==> src/rtl/alu_operand_stage.sv <==
// rtl/alu_operand_stage.sv - registered forwarding-aware ALU operand select stage with valid/ready handshake
// Optional 2-entry output buffer enabled by defining ALU_OPSTAGE_SKID_EN.
module alu_operand_stage #(
  parameter int XLEN  = 32,
  parameter int TAG_W = 8
) (
  input  logic             clk,
  input  logic             rst_n,
  input  logic             flush,
  input  logic             in_valid,
  output logic             in_ready,
  input  logic [XLEN-1:0]  RD1,
  input  logic [XLEN-1:0]  RD2,
  input  logic [XLEN-1:0]  ImmExt,
  input  logic [XLEN-1:0]  PC,
  input  logic [XLEN-1:0]  ALUResultM,
  input  logic [XLEN-1:0]  ResultW,
  input  logic [1:0]       ForwardAE,
  input  logic [1:0]       ForwardBE,
  input  logic [1:0]       ALUSrcA,
  input  logic [1:0]       ALUSrcB,
  input  logic [TAG_W-1:0] TagIn,
  output logic             out_valid,
  input  logic             out_ready,
  output logic [XLEN-1:0]  SrcA,
  output logic [XLEN-1:0]  SrcB,
  output logic [XLEN-1:0]  WD,
  output logic [TAG_W-1:0] TagOut
);

  localparam logic [XLEN-1:0] CONST_FOUR = XLEN'(4);

  logic [XLEN-1:0] fwd_a, fwd_b, sel_a, sel_b;

  // Reserved encodings (11) fall through to the forwarded register value.
  always_comb begin
    fwd_a = RD1;
    case (ForwardAE)
      2'b01:   fwd_a = ResultW;
      2'b10:   fwd_a = ALUResultM;
      default: fwd_a = RD1;
    endcase
    fwd_b = RD2;
    case (ForwardBE)
      2'b01:   fwd_b = ResultW;
      2'b10:   fwd_b = ALUResultM;
      default: fwd_b = RD2;
    endcase
    sel_a = fwd_a;
    case (ALUSrcA)
      2'b01:   sel_a = PC;
      2'b10:   sel_a = '0;
      default: sel_a = fwd_a;
    endcase
    sel_b = fwd_b;
    case (ALUSrcB)
      2'b01:   sel_b = ImmExt;
      2'b10:   sel_b = CONST_FOUR;
      default: sel_b = fwd_b;
    endcase
  end

  logic accept, consume;
  logic load_out_in;

  assign accept  = in_valid && in_ready;
  assign consume = out_valid && out_ready;

`ifdef ALU_OPSTAGE_SKID_EN
  typedef enum logic [1:0] {ST_EMPTY, ST_FULL, ST_SKID} state_t;

  state_t           state_q, state_d;
  logic             in_ready_q;
  logic             load_out_skid, load_skid;
  logic [XLEN-1:0]  skid_a, skid_b, skid_wd;
  logic [TAG_W-1:0] skid_tag;

  assign in_ready  = in_ready_q;
  assign out_valid = (state_q != ST_EMPTY);

  always_comb begin
    state_d       = state_q;
    load_out_in   = 1'b0;
    load_out_skid = 1'b0;
    load_skid     = 1'b0;
    if (flush) begin
      state_d = ST_EMPTY;
    end else begin
      case (state_q)
        ST_EMPTY: begin
          if (accept) begin
            state_d     = ST_FULL;
            load_out_in = 1'b1;
          end
        end
        ST_FULL: begin
          if (accept && consume) begin
            load_out_in = 1'b1;
          end else if (accept) begin
            state_d   = ST_SKID;
            load_skid = 1'b1;
          end else if (consume) begin
            state_d = ST_EMPTY;
          end
        end
        ST_SKID: begin
          if (consume) begin
            state_d       = ST_FULL;
            load_out_skid = 1'b1;
          end
        end
        default: state_d = ST_EMPTY;
      endcase
    end
  end

  // in_ready is registered so out_ready never reaches it combinationally.
  always_ff @(posedge clk or negedge rst_n) begin
    if (!rst_n) begin
      state_q    <= ST_EMPTY;
      in_ready_q <= 1'b1;
    end else begin
      state_q    <= state_d;
      in_ready_q <= (state_d != ST_SKID);
    end
  end

  always_ff @(posedge clk or negedge rst_n) begin
    if (!rst_n) begin
      skid_a   <= '0;
      skid_b   <= '0;
      skid_wd  <= '0;
      skid_tag <= '0;
    end else if (load_skid) begin
      skid_a   <= sel_a;
      skid_b   <= sel_b;
      skid_wd  <= fwd_b;
      skid_tag <= TagIn;
    end
  end

  always_ff @(posedge clk or negedge rst_n) begin
    if (!rst_n) begin
      SrcA   <= '0;
      SrcB   <= '0;
      WD     <= '0;
      TagOut <= '0;
    end else if (load_out_in) begin
      SrcA   <= sel_a;
      SrcB   <= sel_b;
      WD     <= fwd_b;
      TagOut <= TagIn;
    end else if (load_out_skid) begin
      SrcA   <= skid_a;
      SrcB   <= skid_b;
      WD     <= skid_wd;
      TagOut <= skid_tag;
    end
  end

`else
  typedef enum logic {ST_EMPTY, ST_FULL} state_t;

  state_t state_q, state_d;

  assign out_valid = (state_q == ST_FULL);
  assign in_ready  = !out_valid || out_ready;

  always_comb begin
    state_d     = state_q;
    load_out_in = 1'b0;
    if (flush) begin
      state_d = ST_EMPTY;
    end else if (accept) begin
      state_d     = ST_FULL;
      load_out_in = 1'b1;
    end else if (consume) begin
      state_d = ST_EMPTY;
    end
  end

  always_ff @(posedge clk or negedge rst_n) begin
    if (!rst_n) begin
      state_q <= ST_EMPTY;
    end else begin
      state_q <= state_d;
    end
  end

  always_ff @(posedge clk or negedge rst_n) begin
    if (!rst_n) begin
      SrcA   <= '0;
      SrcB   <= '0;
      WD     <= '0;
      TagOut <= '0;
    end else if (load_out_in) begin
      SrcA   <= sel_a;
      SrcB   <= sel_b;
      WD     <= fwd_b;
      TagOut <= TagIn;
    end
  end
`endif

endmodule

==> config.mk <==
export PLATFORM = ihp-sg13g2
export DESIGN_NAME = alu_operand_stage
export DESIGN_NICKNAME = d
export VERILOG_FILES = /design/src/rtl/alu_operand_stage.sv
export SDC_FILE = /design/constraint.sdc
export NUM_CORES = 1
export LEC_CHECK = 0
export ABC_AREA = 1
export BUFFER_PORTS_ARGS = -buffer_cell sg13g2_buf_2
export CAP_MARGIN = 20
export CORE_ASPECT_RATIO = 1.1
export CORE_MARGIN = 22
export CORE_UTILIZATION = 35
export DETAILED_ROUTE_END_ITERATION = 6
export GPL_TIMING_DRIVEN = 0
export PLACE_DENSITY = 0.61
export SLEW_MARGIN = 10
export SYNTH_ARGS = -nofsm -noshare
export SYNTH_HDL_FRONTEND = slang
export SYNTH_SLANG_ARGS = --single-unit
==> constraint.sdc <==
create_clock -name clk -period 0.8 [get_ports clk]
set_input_delay 0.04 -clock clk [delete_from_list [all_inputs] [get_ports clk]]
set_output_delay 0.04 -clock clk [all_outputs]
set_load 0.01 [all_outputs]
== After elaboration in Yosys (flattened, before gate mapping) ==
Index checks and enable logic that the tools add are counted.
Operators by class
  eq/ne operators: 8
  mux-type cells: 9
  reductions and logical operators: 5
Operators with widths (count)
  one-hot mux 32 bit (2 select lines): 4
  equality test 2 x 1 -> 1 bit, second input constant: 4
  equality test 2 bit, second input constant: 4
  two-way mux 1 bit: 5
  nonzero test 3 bit: 1
  logical AND 1 bit: 2
  zero test 1 bit: 1
  logical OR 1 bit: 1
Word-level totals
  flip-flop bits (word level): 105
  input port bits: 213
  output and inout port bits: 106
  word-level logic and storage cells: 27

== Depth between registers and ports, before layout ==
Gate-level depths: netlist of run 1.
  word-level depth: 5
  depth in mapped cells: 9
  depth with buffers taken out: 7

== Worst setup path after synthesis of run 1 ==
No wires, ideal clock.
  path kind: register -> register
  from: register state_q (netlist: out_valid)
  to: register TagOut[0]
  data arrival time: 0.768 ns
  required time: 0.678 ns
  setup slack: -0.090 ns
  stages on the path, launching flop included: 7
  path buffers: 3
  cell sequence: dfrbpq_1 -> nand2b_1 -> nand2_1 -> buf_8 -> buf_8 -> buf_8 -> mux2_1
On the way
  longest elaborated chain between the ends: 5
RTL lines
  start: declaration: RTL line 164  | state_t state_q, state_d;
  start signal: assignment: RTL line 186  | state_q <= state_d;
  zero test 1 bit: RTL line 167  | assign in_ready = !out_valid || out_ready;
  logical OR 1 bit: RTL line 167
  via in_ready: RTL line 11  | output logic in_ready,
  logical AND 1 bit: RTL line 66  | assign accept = in_valid && in_ready;
  two-way mux 1 bit: RTL line 174  | end else if (accept) begin
  two-way mux 1 bit: RTL line 172  | if (flush) begin
  end signal: assignment: RTL line 200  | TagOut <= TagIn;
  end: declaration: RTL line 28  | output logic [TAG_W-1:0] TagOut
The timed path passes the listed nets, and every way through them passes these cells.
A chain may end at the register's enable or synchronous reset.

== Final worst setup path of run 1 ==
  from: register state_q (netlist: out_valid)
  to: register SrcB[22]
On the way
  longest elaborated chain between the ends: 5
RTL lines
  zero test 1 bit: RTL line 167
  logical OR 1 bit: RTL line 167
  logical AND 1 bit: RTL line 66
  two-way mux 1 bit: RTL line 174
  two-way mux 1 bit: RTL line 172
  end signal: assignment: RTL line 198  | SrcB <= sel_b;
  end: declaration: RTL line 26  | output logic [XLEN-1:0] SrcB,
Every way passes these cells.

==> results of run 1 <==
==> cell type report <==
class                           count  area, µm²  share of cell area (%)
Clock buffer                       25        807                    3.90
Inverter                           41        252                    1.22
Sequential cell                   105       5150                    24.9
Clock inverter                      7       38.1                   0.184
Timing Repair Buffer              544       6790                    32.8
Buffer                             51        947                    4.58
Multi-Input combinational cell    661       6710                    32.4
==> power breakdown <==
part	internal [mW]	switching (mW)
logic	2.47	2.09
registers	8.30	0.385
clock network	3.14	1.75
==> worst max-delay path: cells and delay by family, from the launching register on <==
family / cells / cell delay (ns)
AO/OA/AOI/OAI: 1 / 0.08
buffers and inverters: 5 / 0.42
flip-flops: 1 / 0.18
AND/OR/NAND/NOR: 4 / 0.22
==> worst max-delay path by stage <==
| stage | end | slack (ns) | cells past startpoint |
|---|---|---|---|
| 2_1_floorplan | TagOut[0] | -0.07 | 6 |
| 3_3_place_gp | SrcA[25] | -0.91 | 1 |
| 3_5_place_dp | TagOut[5] | -0.80 | 8 |
| 4_1_cts | TagOut[3] | -0.21 | 8 |
| 5_1_grt | SrcB[22] | -0.29 | 10 |
| 6_report | SrcB[22] | -0.23 | 10 |
==> per-stage QoR <==
step / setup WS, ns / cells / TNS, ns / utilization, %
6_report: -0.229 / 1434 / -16.54 / 60.3
5_1_grt: -0.289 / 1434 / -22.54 / 60.3
4_1_cts: -0.215 / 1427 / -16.73 / 59.1
3_5_place_dp: -0.800 / 1247 / -86.78 / 46.2
3_3_place_gp: -0.907 / 1179 / -106.65 / 44.8
2_1_floorplan: -0.0656 / 861 / -4.95 / -
==> registers in the layout, indices dropped and copies added, names as in the netlist <==
signal	cells
WD	32
SrcA	32
out_valid	1
SrcB	32
TagOut	8
==> logic make-up after synthesis <==
group	count (synthesis)	synth area share, %
AO/OA/AOI/OAI	96	7.10
XOR/XNOR	4	0.473
buffers and inverters	95	7.44
flip-flops	105	41.9
multiplexers	39	5.77
AND/OR/NAND/NOR	522	37.3
==> layout by cell type, fill, tap and decap left out <==
cell type	instances
dfrbpq_2	1
nor2_1	156
a21oi_1	32
buf_8	26
inv_16	1
nand2b_1	30
nor2b_1	66
mux2_1	39
buf_4	5
buf_1	61
buf_16	47
dlygate4sd3_1	127
xnor2_1	4
dfrbpq_1	104
inv_1	47
nand2_1	45
nand2_2	153
nor3_2	1
a21oi_2	64
nor3_1	2
buf_2	354
nand3_1	33
nor2_2	36
==> what timing repair did <==
| action | CTS | global route |
|---|---|---|
| gates resized for setup | 179 | 51 |
| pin swaps | 33 | 25 |
| endpoints found under the hold margin | 76 | 1 |
| setup buffers | 23 | 14 |
| hold buffers | 126 | 1 |
| setup endpoints to repair | 144 | 106 |
==> layer usage <==
metal / part of all wire, % / up-vias
Metal2: 53 / 3548
Metal5: 0 / -
Metal1: - / 3922
Metal4: 2.3 / 0
Metal3: 44 / 147
==> reports/qor_table.md, run 1 <==
| Metric | Value |
|:---|:---|
| Count of yosys warnings during synthesis | 1 |
| Number of antenna violations at the first check in global routing | 0 |
| CTS tree | built |
| Metal4 track demand over resource in global routing | 0.312% |
| Placer congestion estimate | 0.577 |
| Start point of the worst hold path | RD2[0] |
| Longest Clk Path Bufs | 2 |
| Final global-route overflow total | 0 |
| Initial Utilization | 35.7% |
| Worst IR drop on VDD | 8620 µV |
| Fillcell total | 1774 |
| Placed wire-length estimate after detailed placement | 35400 µm |
| Netlist area before placement | 12300 µm² |
| Total clock buffers created by CTS | 17 |
| Core footprint | 34300 µm² |
| Vias in the first global route | 8153 |
| CTS Root Cell | buf_8 |
| Kind of critical path | register to register |
| Total track usage | 11.1% |
| Worst-case headroom to the max-slew limit | 86.7% |
| Startpoint types | register |
| Die height | 240 µm |
| Part of the cycle the worst path needs | 129% |
| Worst r2r dst | SrcB[22] |
| R2R Path Start | out_valid |
| Smallest hold slack | 0.0131 ns |
| Via total after detailed routing | 7617 |
| Status | finished with violations |
| Crit. Startpoint | out_valid |
| Maxcap violations | 0 |
| Port buffer count | 318 |
| Metal3 WL post-DR | 20000 µm |
| Post-DR vias/cell | 5.31 |
| Fmax | 972 MHz |
| Critical path required time | 0.99 ns |
| Share of layout cells above drive strength 1 | 48.0% |
| Violations in the final reports | fanout limit, setup timing |
| Count of different cell masters after synthesis | 17 |
| Largest net degree at the start of global routing | 17 |
| Post-DP Area | 15900 µm² |
| Number of instances in the synthesized netlist | 861 |
| R2r setup slk | -0.23 ns |
| Drt first pass iters | 4 |
| Sum of internal, switching and leakage power | 18.1 mW |
| Worst-path clk slew | 0.03 ns |
| Num ports | 319 |
| Violation count after the first detailed-routing iteration | 395 |
| Worst path slowest cell | dfrbpq_2 |
| Final antenna-violating net count | 0 |
| Worst Path Max Fanout | 8 |
| Metal3 Use GR | 17.7% |
| Largest stage delay on the critical path | 0.18 ns |
| Total length of routed Metal4 wires | 1060 µm |
| Clock period minus final worst setup slack | 1.03 ns |
| Row count | 51 |
| Number of clock sinks seen by CTS | 105 |
| Flip-flop and latch count after synthesis | 105 |
| Wire length of the first global-routing pass | 64100 µm |
| Sequential cell area fraction in the yosys report | 41.9% |
| Max Transition Viols Final | 0 |
| Total routed wire length on the Metal2 layer | 24200 µm |
| Final Hold Vio Count | 0 |
| CP cell instances | nand2b_1 -> nand2_2 -> buf_8 -> buf_1 -> buf_8 -> buf_8 -> buf_16 -> nor2_1 -> a21oi_2 -> nand2_2 |
| Worst clock skew | 0.00469 ns |
| Setup-violating endpoint count in the final report | 104 |
| Synth cell count leaders | nor2_1, nand2_2, dfrbpq_1 |
| Worst-Skew Late Latency | 0.30 ns |
| CP dominant cell by count | buf_8 |
| Crit end category | register |
| GRT Max-Usage Layer | Metal2 |
| Detailed-route wire length per cell | 31.6 µm |
| Worst path setup slack after routing | -0.229 ns |
| Antenna diode count | 0 |
| Net total in the final layout | 1634 |
| Die span in x | 222 µm |
| Cell leakage power | 1070 nW |
| Number of nets in the synthesized netlist | 1074 |
| Top cell type by total area after synthesis | dfrbpq_1 |
| Main synth FF type | dfrbpq_1 |
| Metal2 layer usage reported by global route | 27.4% |
| Post-synthesis to final-layout area growth | 68.7% |
| Worst Hold Depth | 5 |
| Setup repair after global routing missed its margin | true |
| Mean instance size in the synthesized netlist | 14.2 µm² |
| Slew at the pin closest to its max-slew limit | 0.334 ns |
| End of the worst hold path | SrcB[0] |
| Top post-synthesis cells by area | dfrbpq_1, nand2_2, nor2_1, a21oi_1, mux2_1 |
| Pwr Density | 876 nW/µm² |
| Most common cell in the netlist | nor2_1 |
| Number of tapcells | 0 |
| Data arrival time of the worst path | 1.21 ns |
| DRC violation count after routing | 0 |
| Worst Reg-to-Reg Cells | 10 |
| Post-layout instance area | 20700 µm² |
| Fraction of synthesized cell area taken by the top area cell type | 41.9% |
| Number of max-fanout violations in the final report | 1 |
| Depth of the CTS H-tree | 4 |
| Overall die area | 53500 µm² |
| Hold crit path type | input pin to register |
| Final WL | 45300 µm |
No activity file was read; power rests on OpenSTA's default activity.
==> run 2: changes to the inputs <==
Settings changed: CTS_BUF_LIST set to sg13g2_buf_16, PLACE_DENSITY 0.61 to 0.59.
Clock period 0.8 ns to 1.29 ns, I/O delays scaled along.
==> reports/qor_table.md, run 2 (synthesis results as in run 1) <==
| Metric | Value | vs previous |
|:---|:---|:---|
| Row count | 51 | unchanged |
| Die span in x | 222 µm | unchanged |
| Final WL | 41000 µm | -9.5% |
| Maxcap violations | 0 | unchanged |
| Most frequent cells in the layout | buf_2, nor2_1, nand2_2 |  |
| Clock period minus final worst setup slack | 1.19 ns | +0.164 ns |
| Worst r2r dst | SrcB[11] |  |
| Largest stage delay on the critical path | 0.18 ns | about the same |
| Status | finished with violations |  |
| Buffering stage count on the worst path with inverters included | 5 | unchanged |
| Worst Reg-to-Reg Cells | 9 | -1 |
| CP Capture Point | SrcB[11] |  |
| Worst-case headroom to the max-slew limit | 82.1% | -4.6 points |
| Proportion of power drawn by combinational gates | 20.7% | -4.4 points |
| Part of the cycle the worst path needs | 92.4% | -36 points |
| Post-CTS Setup Repair Bufs | 0 | -100% |
| Net total in the final layout | 1483 | -9.2% |
| Placed wire-length estimate after detailed placement | 35000 µm | -0.97% |
| Slew at the pin closest to its max-slew limit | 0.449 ns | +0.115 ns |
| Via total after detailed routing | 6889 | -9.6% |
| Violations in the final reports | fanout limit |  |
| Wire length of the first global-routing pass | 57700 µm | -9.9% |
| Die height | 240 µm | unchanged |
| Total track usage | 10.2% | -0.93 points |
| Worst clock skew | 0.00304 ns | -0.00165 ns |
| Post-DR vias/cell | 5.40 | +1.7% |
| Net switching share of the total power | 22.5% | -0.78 points |
| Post-placement setup slack | -0.290 ns | +0.510 ns |
| Share of layout cells above drive strength 1 | 42.7% | -5.3 points |
| Core footprint | 34300 µm² | unchanged |
| Cell leakage power | 1210 nW | +13% |
| Final Hold Vio Count | 0 | unchanged |
| Commonest non-fill, non-tap cell in the layout | buf_2 |  |
| R2R Path Start | out_valid |  |
| CTS tree | built |  |
| Post-synthesis to final-layout area growth | 35.2% |  |
| Initial Utilization | 35.7% | unchanged |
| Total length of routed Metal4 wires | 1280 µm | +20% |
| Placer congestion estimate | 0.592 | +2.6% |
| Setup repair after global routing missed its margin | true |  |
| Register share of total power | 51.0% | +3.1 points |
| Internal power | 8.13 mW | -42% |
| Final antenna-violating net count | 0 | unchanged |
| WP depth | 9 | -1 |
| Critical path required time | 1.39 ns | +0.40 ns |
| Detailed-route wire length per cell | 32.2 µm | +1.8% |
| Worst path slowest cell | dfrbpq_1 |  |
| Worst-Skew Late Latency | 0.22 ns | -0.08 ns |
| R2r setup slk | 0.1 ns | +0.33 ns |
| Startpoint types | register |  |
| Hold crit path type | input pin to register |  |
| Worst path setup slack after routing | 0.0979 ns | +0.326 ns |
| CP dominant cell by count | buf_4 |  |
| Worst Path Max Fanout | 8 | unchanged |
| Antenna diode count | 0 | unchanged |
| Vias in the first global route | 7373 | -9.6% |
| Post-layout instance area | 16600 µm² | -20% |
| Pwr Density | 632 nW/µm² | -28% |
| Data arrival time of the worst path | 1.29 ns | +0.08 ns |
| Total clock buffers created by CTS | 17 | unchanged |
| Final global-route overflow total | 0 | unchanged |
| Overall die area | 53500 µm² | unchanged |
| Post-DP Area | 15700 µm² | -1.4% |
| Number of max-fanout violations in the final report | 1 | unchanged |
| Longest Clk Path Bufs | 2 | unchanged |
| Kind of critical path | register to register |  |
| Total routed wire length on the Metal2 layer | 21700 µm | -10% |
| Num ports | 319 | unchanged |
| Violation count after the first detailed-routing iteration | 292 | -26% |
| Drt first pass iters | 5 | +1 |
| Worst-path clk slew | 0.03 ns | about the same |
| Crit. Startpoint | out_valid |  |
| Final core utilization | 48.3% | -12 points |
| Number of tapcells | 0 | unchanged |
| CP cell instances | nand2b_1 -> nand2_1 -> buf_8 -> buf_8 -> buf_4 -> buf_4 -> buf_4 -> a21oi_1 -> nand2_1 |  |
| Family with the most delay on the worst path | buffers and inverters |  |
| Metal3 WL post-DR | 18000 µm | -10% |
| Worst IR drop on VDD | 19900 µV | +130% |
| Crit end category | register |  |
| P_sw | 2.36 mW | -44% |
| Largest net degree at the start of global routing | 17 | unchanged |
| Number of clock sinks seen by CTS | 105 | unchanged |
| Setup-violating endpoint count in the final report | 0 | -100% |
| Post-route setup TNS | 0 ns | +16.54 ns |
| DRC violation count after routing | 0 | unchanged |
| Fmax | 839 MHz | -14% |
| Number of antenna violations at the first check in global routing | 0 | unchanged |
| Regs by FF count | SrcA x32, SrcB x32, WD x32 |  |
| Fraction of power consumed by the clock network | 28.4% | +1.4 points |
| Depth of the CTS H-tree | 4 | unchanged |
| Port buffer count | 318 | unchanged |
| Max Transition Viols Final | 0 | unchanged |
| CTS Root Cell | buf_16 |  |
## run 2: through the flow
step,power [mW],hold slack (ns),cells
final,10.5,0.0412,1275
after global routing,10.9,0.00412,1275
after CTS,10.6,0.00973,1275
after detailed placement,7.55,0.189,1249
after global placement,7.47,0.185,1179
after floorplan,6.40,0.117,861
## run 2: worst min path at each step
| stage | start | end | slack, ns | cells after the start |
|---|---|---|---|---|
| 2_1_floorplan | flush | out_valid | 0.12 | 1 |
| 3_3_place_gp | flush | out_valid | 0.19 | 2 |
| 3_5_place_dp | flush | out_valid | 0.19 | 2 |
| 4_1_cts | TagIn[3] | TagOut[3] | 0.01 | 2 |
| 6_report | TagIn[2] | TagOut[2] | 0.04 | 2 |
| 5_1_grt | TagIn[3] | TagOut[3] | 0.004 | 2 |
## run 2: per-layer routing
metal   track usage (%)  share of wire, %
Metal2             25.4                53
Metal3             15.9                44
Metal4            0.419               3.1
Metal5                0                 0
## run 2: area by class of cell
class                   count  area (µm²)
clock buffers              17         771
flip-flops and latches    105        5140
multi-input cells         661        6210
plain buffers              54         699
repair buffers            390        3490
fillers                  2135       17800
clock inverters             7        38.1
inverters                  41         229
## run 2: power groups by stage
stage               registers (mW)  logic (mW)  clock network (mW)
detailed placement            5.37        2.18                   0
finish                        5.34        2.17                2.97
global route                  5.39        2.39                3.13
CTS                           5.35        2.19                3.01
floorplan                     5.48       0.920                   0
global placement              5.38        2.09                   0
## run 2: what timing repair did
item                       CTS  global route
hold endpoints to repair     1             0
setup endpoints to repair   59            46
pin swaps                    0             1
hold buffers                 2             0
gates resized for setup     10            12
gates cloned                 0             0
==> run 3: changes to the inputs <==
Settings changed: CORE_UTILIZATION 35 to 50, PLACE_DENSITY 0.59 to 0.8.
==> reports/qor_table.md, run 3 (synthesis results as in run 1) <==
| Metric | Value | vs previous |
|:---|:---|:---|
| Regs by FF count | SrcA x32, SrcB x32, WD x32 |  |
| Final global-route overflow total | 0 | unchanged |
| Worst Hold Depth | 2 | unchanged |
| Share of layout cells above drive strength 1 | 42.7% | +0.045 points |
| CTS Root Cell | buf_16 |  |
| Final Hold Vio Count | 0 | unchanged |
| Most frequent cells in the layout | buf_2, nor2_1, nand2_2 |  |
| Commonest non-fill, non-tap cell in the layout | buf_2 |  |
| Core footprint | 24200 µm² | -30% |
| Status | finished with violations |  |
| Start point of the worst hold path | TagIn[4] |  |
| Depth of the CTS H-tree | 4 | unchanged |
| Worst path setup slack after routing | 0.0988 ns | +0.000873 ns |
| DRC violation count after routing | 0 | unchanged |
| Multi-input combinational cell area | 6210 µm² | unchanged |
| Final antenna-violating net count | 0 | unchanged |
| Largest net degree at the start of global routing | 17 | unchanged |
| P_sw | 2.32 mW | -1.7% |
| Worst IR drop on VDD | 25500 µV | +28% |
| Cell leakage power | 594 nW | -51% |
| Net switching share of the total power | 22.2% | -0.29 points |
| Number of clock sinks seen by CTS | 105 | unchanged |
| Register share of total power | 51.3% | +0.3 points |
| Final WL | 38300 µm | -6.6% |
| Post-CTS Setup Repair Bufs | 0 | unchanged |
| Violations in the final reports | fanout limit |  |
| Vias in the first global route | 7149 | -3.0% |
| R2r setup slk | 0.1 ns | about the same |
| Data arrival time of the worst path | 1.29 ns | about the same |
| Post-layout instance area | 16600 µm² | about the same |
| Antenna diode count | 0 | unchanged |
| Row count | 43 | -16% |
| Critical path required time | 1.39 ns | about the same |
| Fillcell total | 1258 | -41% |
| Die span in x | 193 µm | -13% |
| Largest stage delay on the critical path | 0.18 ns | about the same |
| Worst-path clk slew | 0.03 ns | about the same |
| Post-synthesis to final-layout area growth | 35.2% | about the same |
| Cell count after placement | 1250 | +0.080% |
| Pwr Density | 630 nW/µm² | -0.41% |
| CP cell instances | nand2b_1 -> nand2_1 -> buf_8 -> buf_8 -> buf_4 -> buf_8 -> buf_4 -> mux2_1 |  |
| Part of the cycle the worst path needs | 92.3% | about the same |
| Detailed-route wire length per cell | 30.0 µm | -6.6% |
| CTS tree | built |  |
| End of the worst hold path | TagOut[4] |  |
| Number of max-fanout violations in the final report | 1 | unchanged |
| Worst-case headroom to the max-slew limit | 81.4% | -0.66 points |
| Crit end category | register |  |
| Port buffer count | 318 | unchanged |
| Post-DR vias/cell | 5.54 | +2.5% |
| Fraction of power consumed by the clock network | 27.9% | -0.5 points |
| Sum of internal, switching and leakage power | 10.4 mW | -0.38% |
| Num ports | 319 | unchanged |
| Hold crit path type | input pin to register |  |
| Number of antenna violations at the first check in global routing | 0 | unchanged |
| Clock period minus final worst setup slack | 1.19 ns | -0.000873 ns |
| Setup repair after global routing missed its margin | false |  |
| Fmax | 839 MHz | about the same |
| Metal3 WL post-DR | 16200 µm | -10% |
| Placed wire-length estimate after detailed placement | 32500 µm | -7.3% |
| Initial Utilization | 50.7% | +15 points |
| Worst path slowest cell | dfrbpq_1 |  |
| Wire length of the first global-routing pass | 54000 µm | -6.5% |
| Internal power | 8.13 mW | about the same |
| Worst Path Max Fanout | 8 | unchanged |
| Maxcap violations | 0 | unchanged |
| CP dominant cell by count | buf_8 |  |
| Placer congestion estimate | 0.591 | -0.12% |
| Number of tapcells | 0 | unchanged |
| Drt first pass iters | 4 | -1 |
| Worst clock skew | 0.00768 ns | +0.00464 ns |
| Via total after detailed routing | 7068 | +2.6% |
| R2R Path Start | out_valid |  |
| Slew at the pin closest to its max-slew limit | 0.466 ns | +0.0166 ns |
| Worst Reg-to-Reg Cells | 8 | -1 |
| Post-placement setup slack | -0.245 ns | +0.0445 ns |
| Setup-violating endpoint count in the final report | 0 | unchanged |
| Non-filler instance count after layout | 1276 | +0.078% |
| Die height | 208 µm | -13% |
| Worst-Skew Late Latency | 0.22 ns | about the same |
| Overall die area | 40300 µm² | -25% |
| Total length of routed Metal4 wires | 1670 µm | +30% |
| Total track usage | 12.4% | +2.3 points |
| Kind of critical path | register to register |  |
| Net total in the final layout | 1484 | +0.067% |
| Max Transition Viols Final | 0 | unchanged |
| Total routed wire length on the Metal2 layer | 20400 µm | -5.9% |
| Violation count after the first detailed-routing iteration | 356 | +22% |
| Proportion of power drawn by combinational gates | 20.8% | about the same |
| Final core utilization | 68.6% | +20 points |
| Post-DP Area | 15700 µm² | about the same |
| Worst r2r dst | TagOut[6] |  |
| Startpoint types | register |  |
| Longest Clk Path Bufs | 2 | unchanged |
| Sequential cell area | 5140 µm² | unchanged |
| Total clock buffers created by CTS | 17 | unchanged |
-- run 3: cell count changes in the layout (fill, tap and decap cells not counted) --
cell / change
buf_4: +2
buf_8: -1
-- run 3: power by group through the flow --
stage / combinational [mW] / sequential (mW) / clock, mW
floorplan: 0.920 / 5.48 / 0
global placement: 2.05 / 5.37 / 0
detailed placement: 2.16 / 5.38 / 0
CTS: 2.18 / 5.36 / 2.94
global route: 2.35 / 5.40 / 3.07
finish: 2.17 / 5.36 / 2.92
-- run 3: through the flow --
stage / TNS, ns / hold WS (ns)
after CTS: 0 / 0.00931
final: 0 / 0.0399
after global placement: -32.17 / 0.184
after detailed placement: -9.22 / 0.187
after floorplan: 0 / 0.117
after global routing: 0 / 0.00879
-- run 3: critical path: cells and delay by family (launching register included) --
family	cells	cell delay (ns)
buffers and inverters	5	0.54
DFF	1	0.18
and+or+nand+nor	2	0.18
muxes	1	0.18
-- run 3: worst max-delay path by stage --
stage	from	to	slack, ns	depth (start not counted)
after floorplan	out_valid	TagOut[0]	0.40	6
after global placement	rst_n	SrcB[16]	-0.34	1
after detailed placement	out_valid	TagOut[3]	-0.25	8
after CTS	out_valid	SrcB[12]	0.006	9
after global routing	out_valid	SrcB[26]	0.0001	10
final	out_valid	TagOut[6]	0.1	8
-- run 3: metal layers --
layer	global-route usage (%)	vias to the layer above	share of wire [%]
Metal4	0.612	0	4.3
Metal2	32.5	3275	53
Metal3	18.3	179	42
Metal1	-	3614	-
Metal5	0	-	0
-- run 3: timing repair --
item | CTS | global route
endpoints found under the setup margin | 60 | 50
pin swaps | 0 | 1
hold endpoints to repair | 1 | 0
resized for setup | 14 | 9
hold buffers | 2 | 0
-- run 3: cell type report --
class                      instances  area share, %
buffer                            54           4.12
clock buffer                      17           4.65
clock inverter                     7          0.230
inverter                          41           1.38
multi-input combinational        661           37.4
sequential                       105           31.0
timing repair buffer             391           21.2
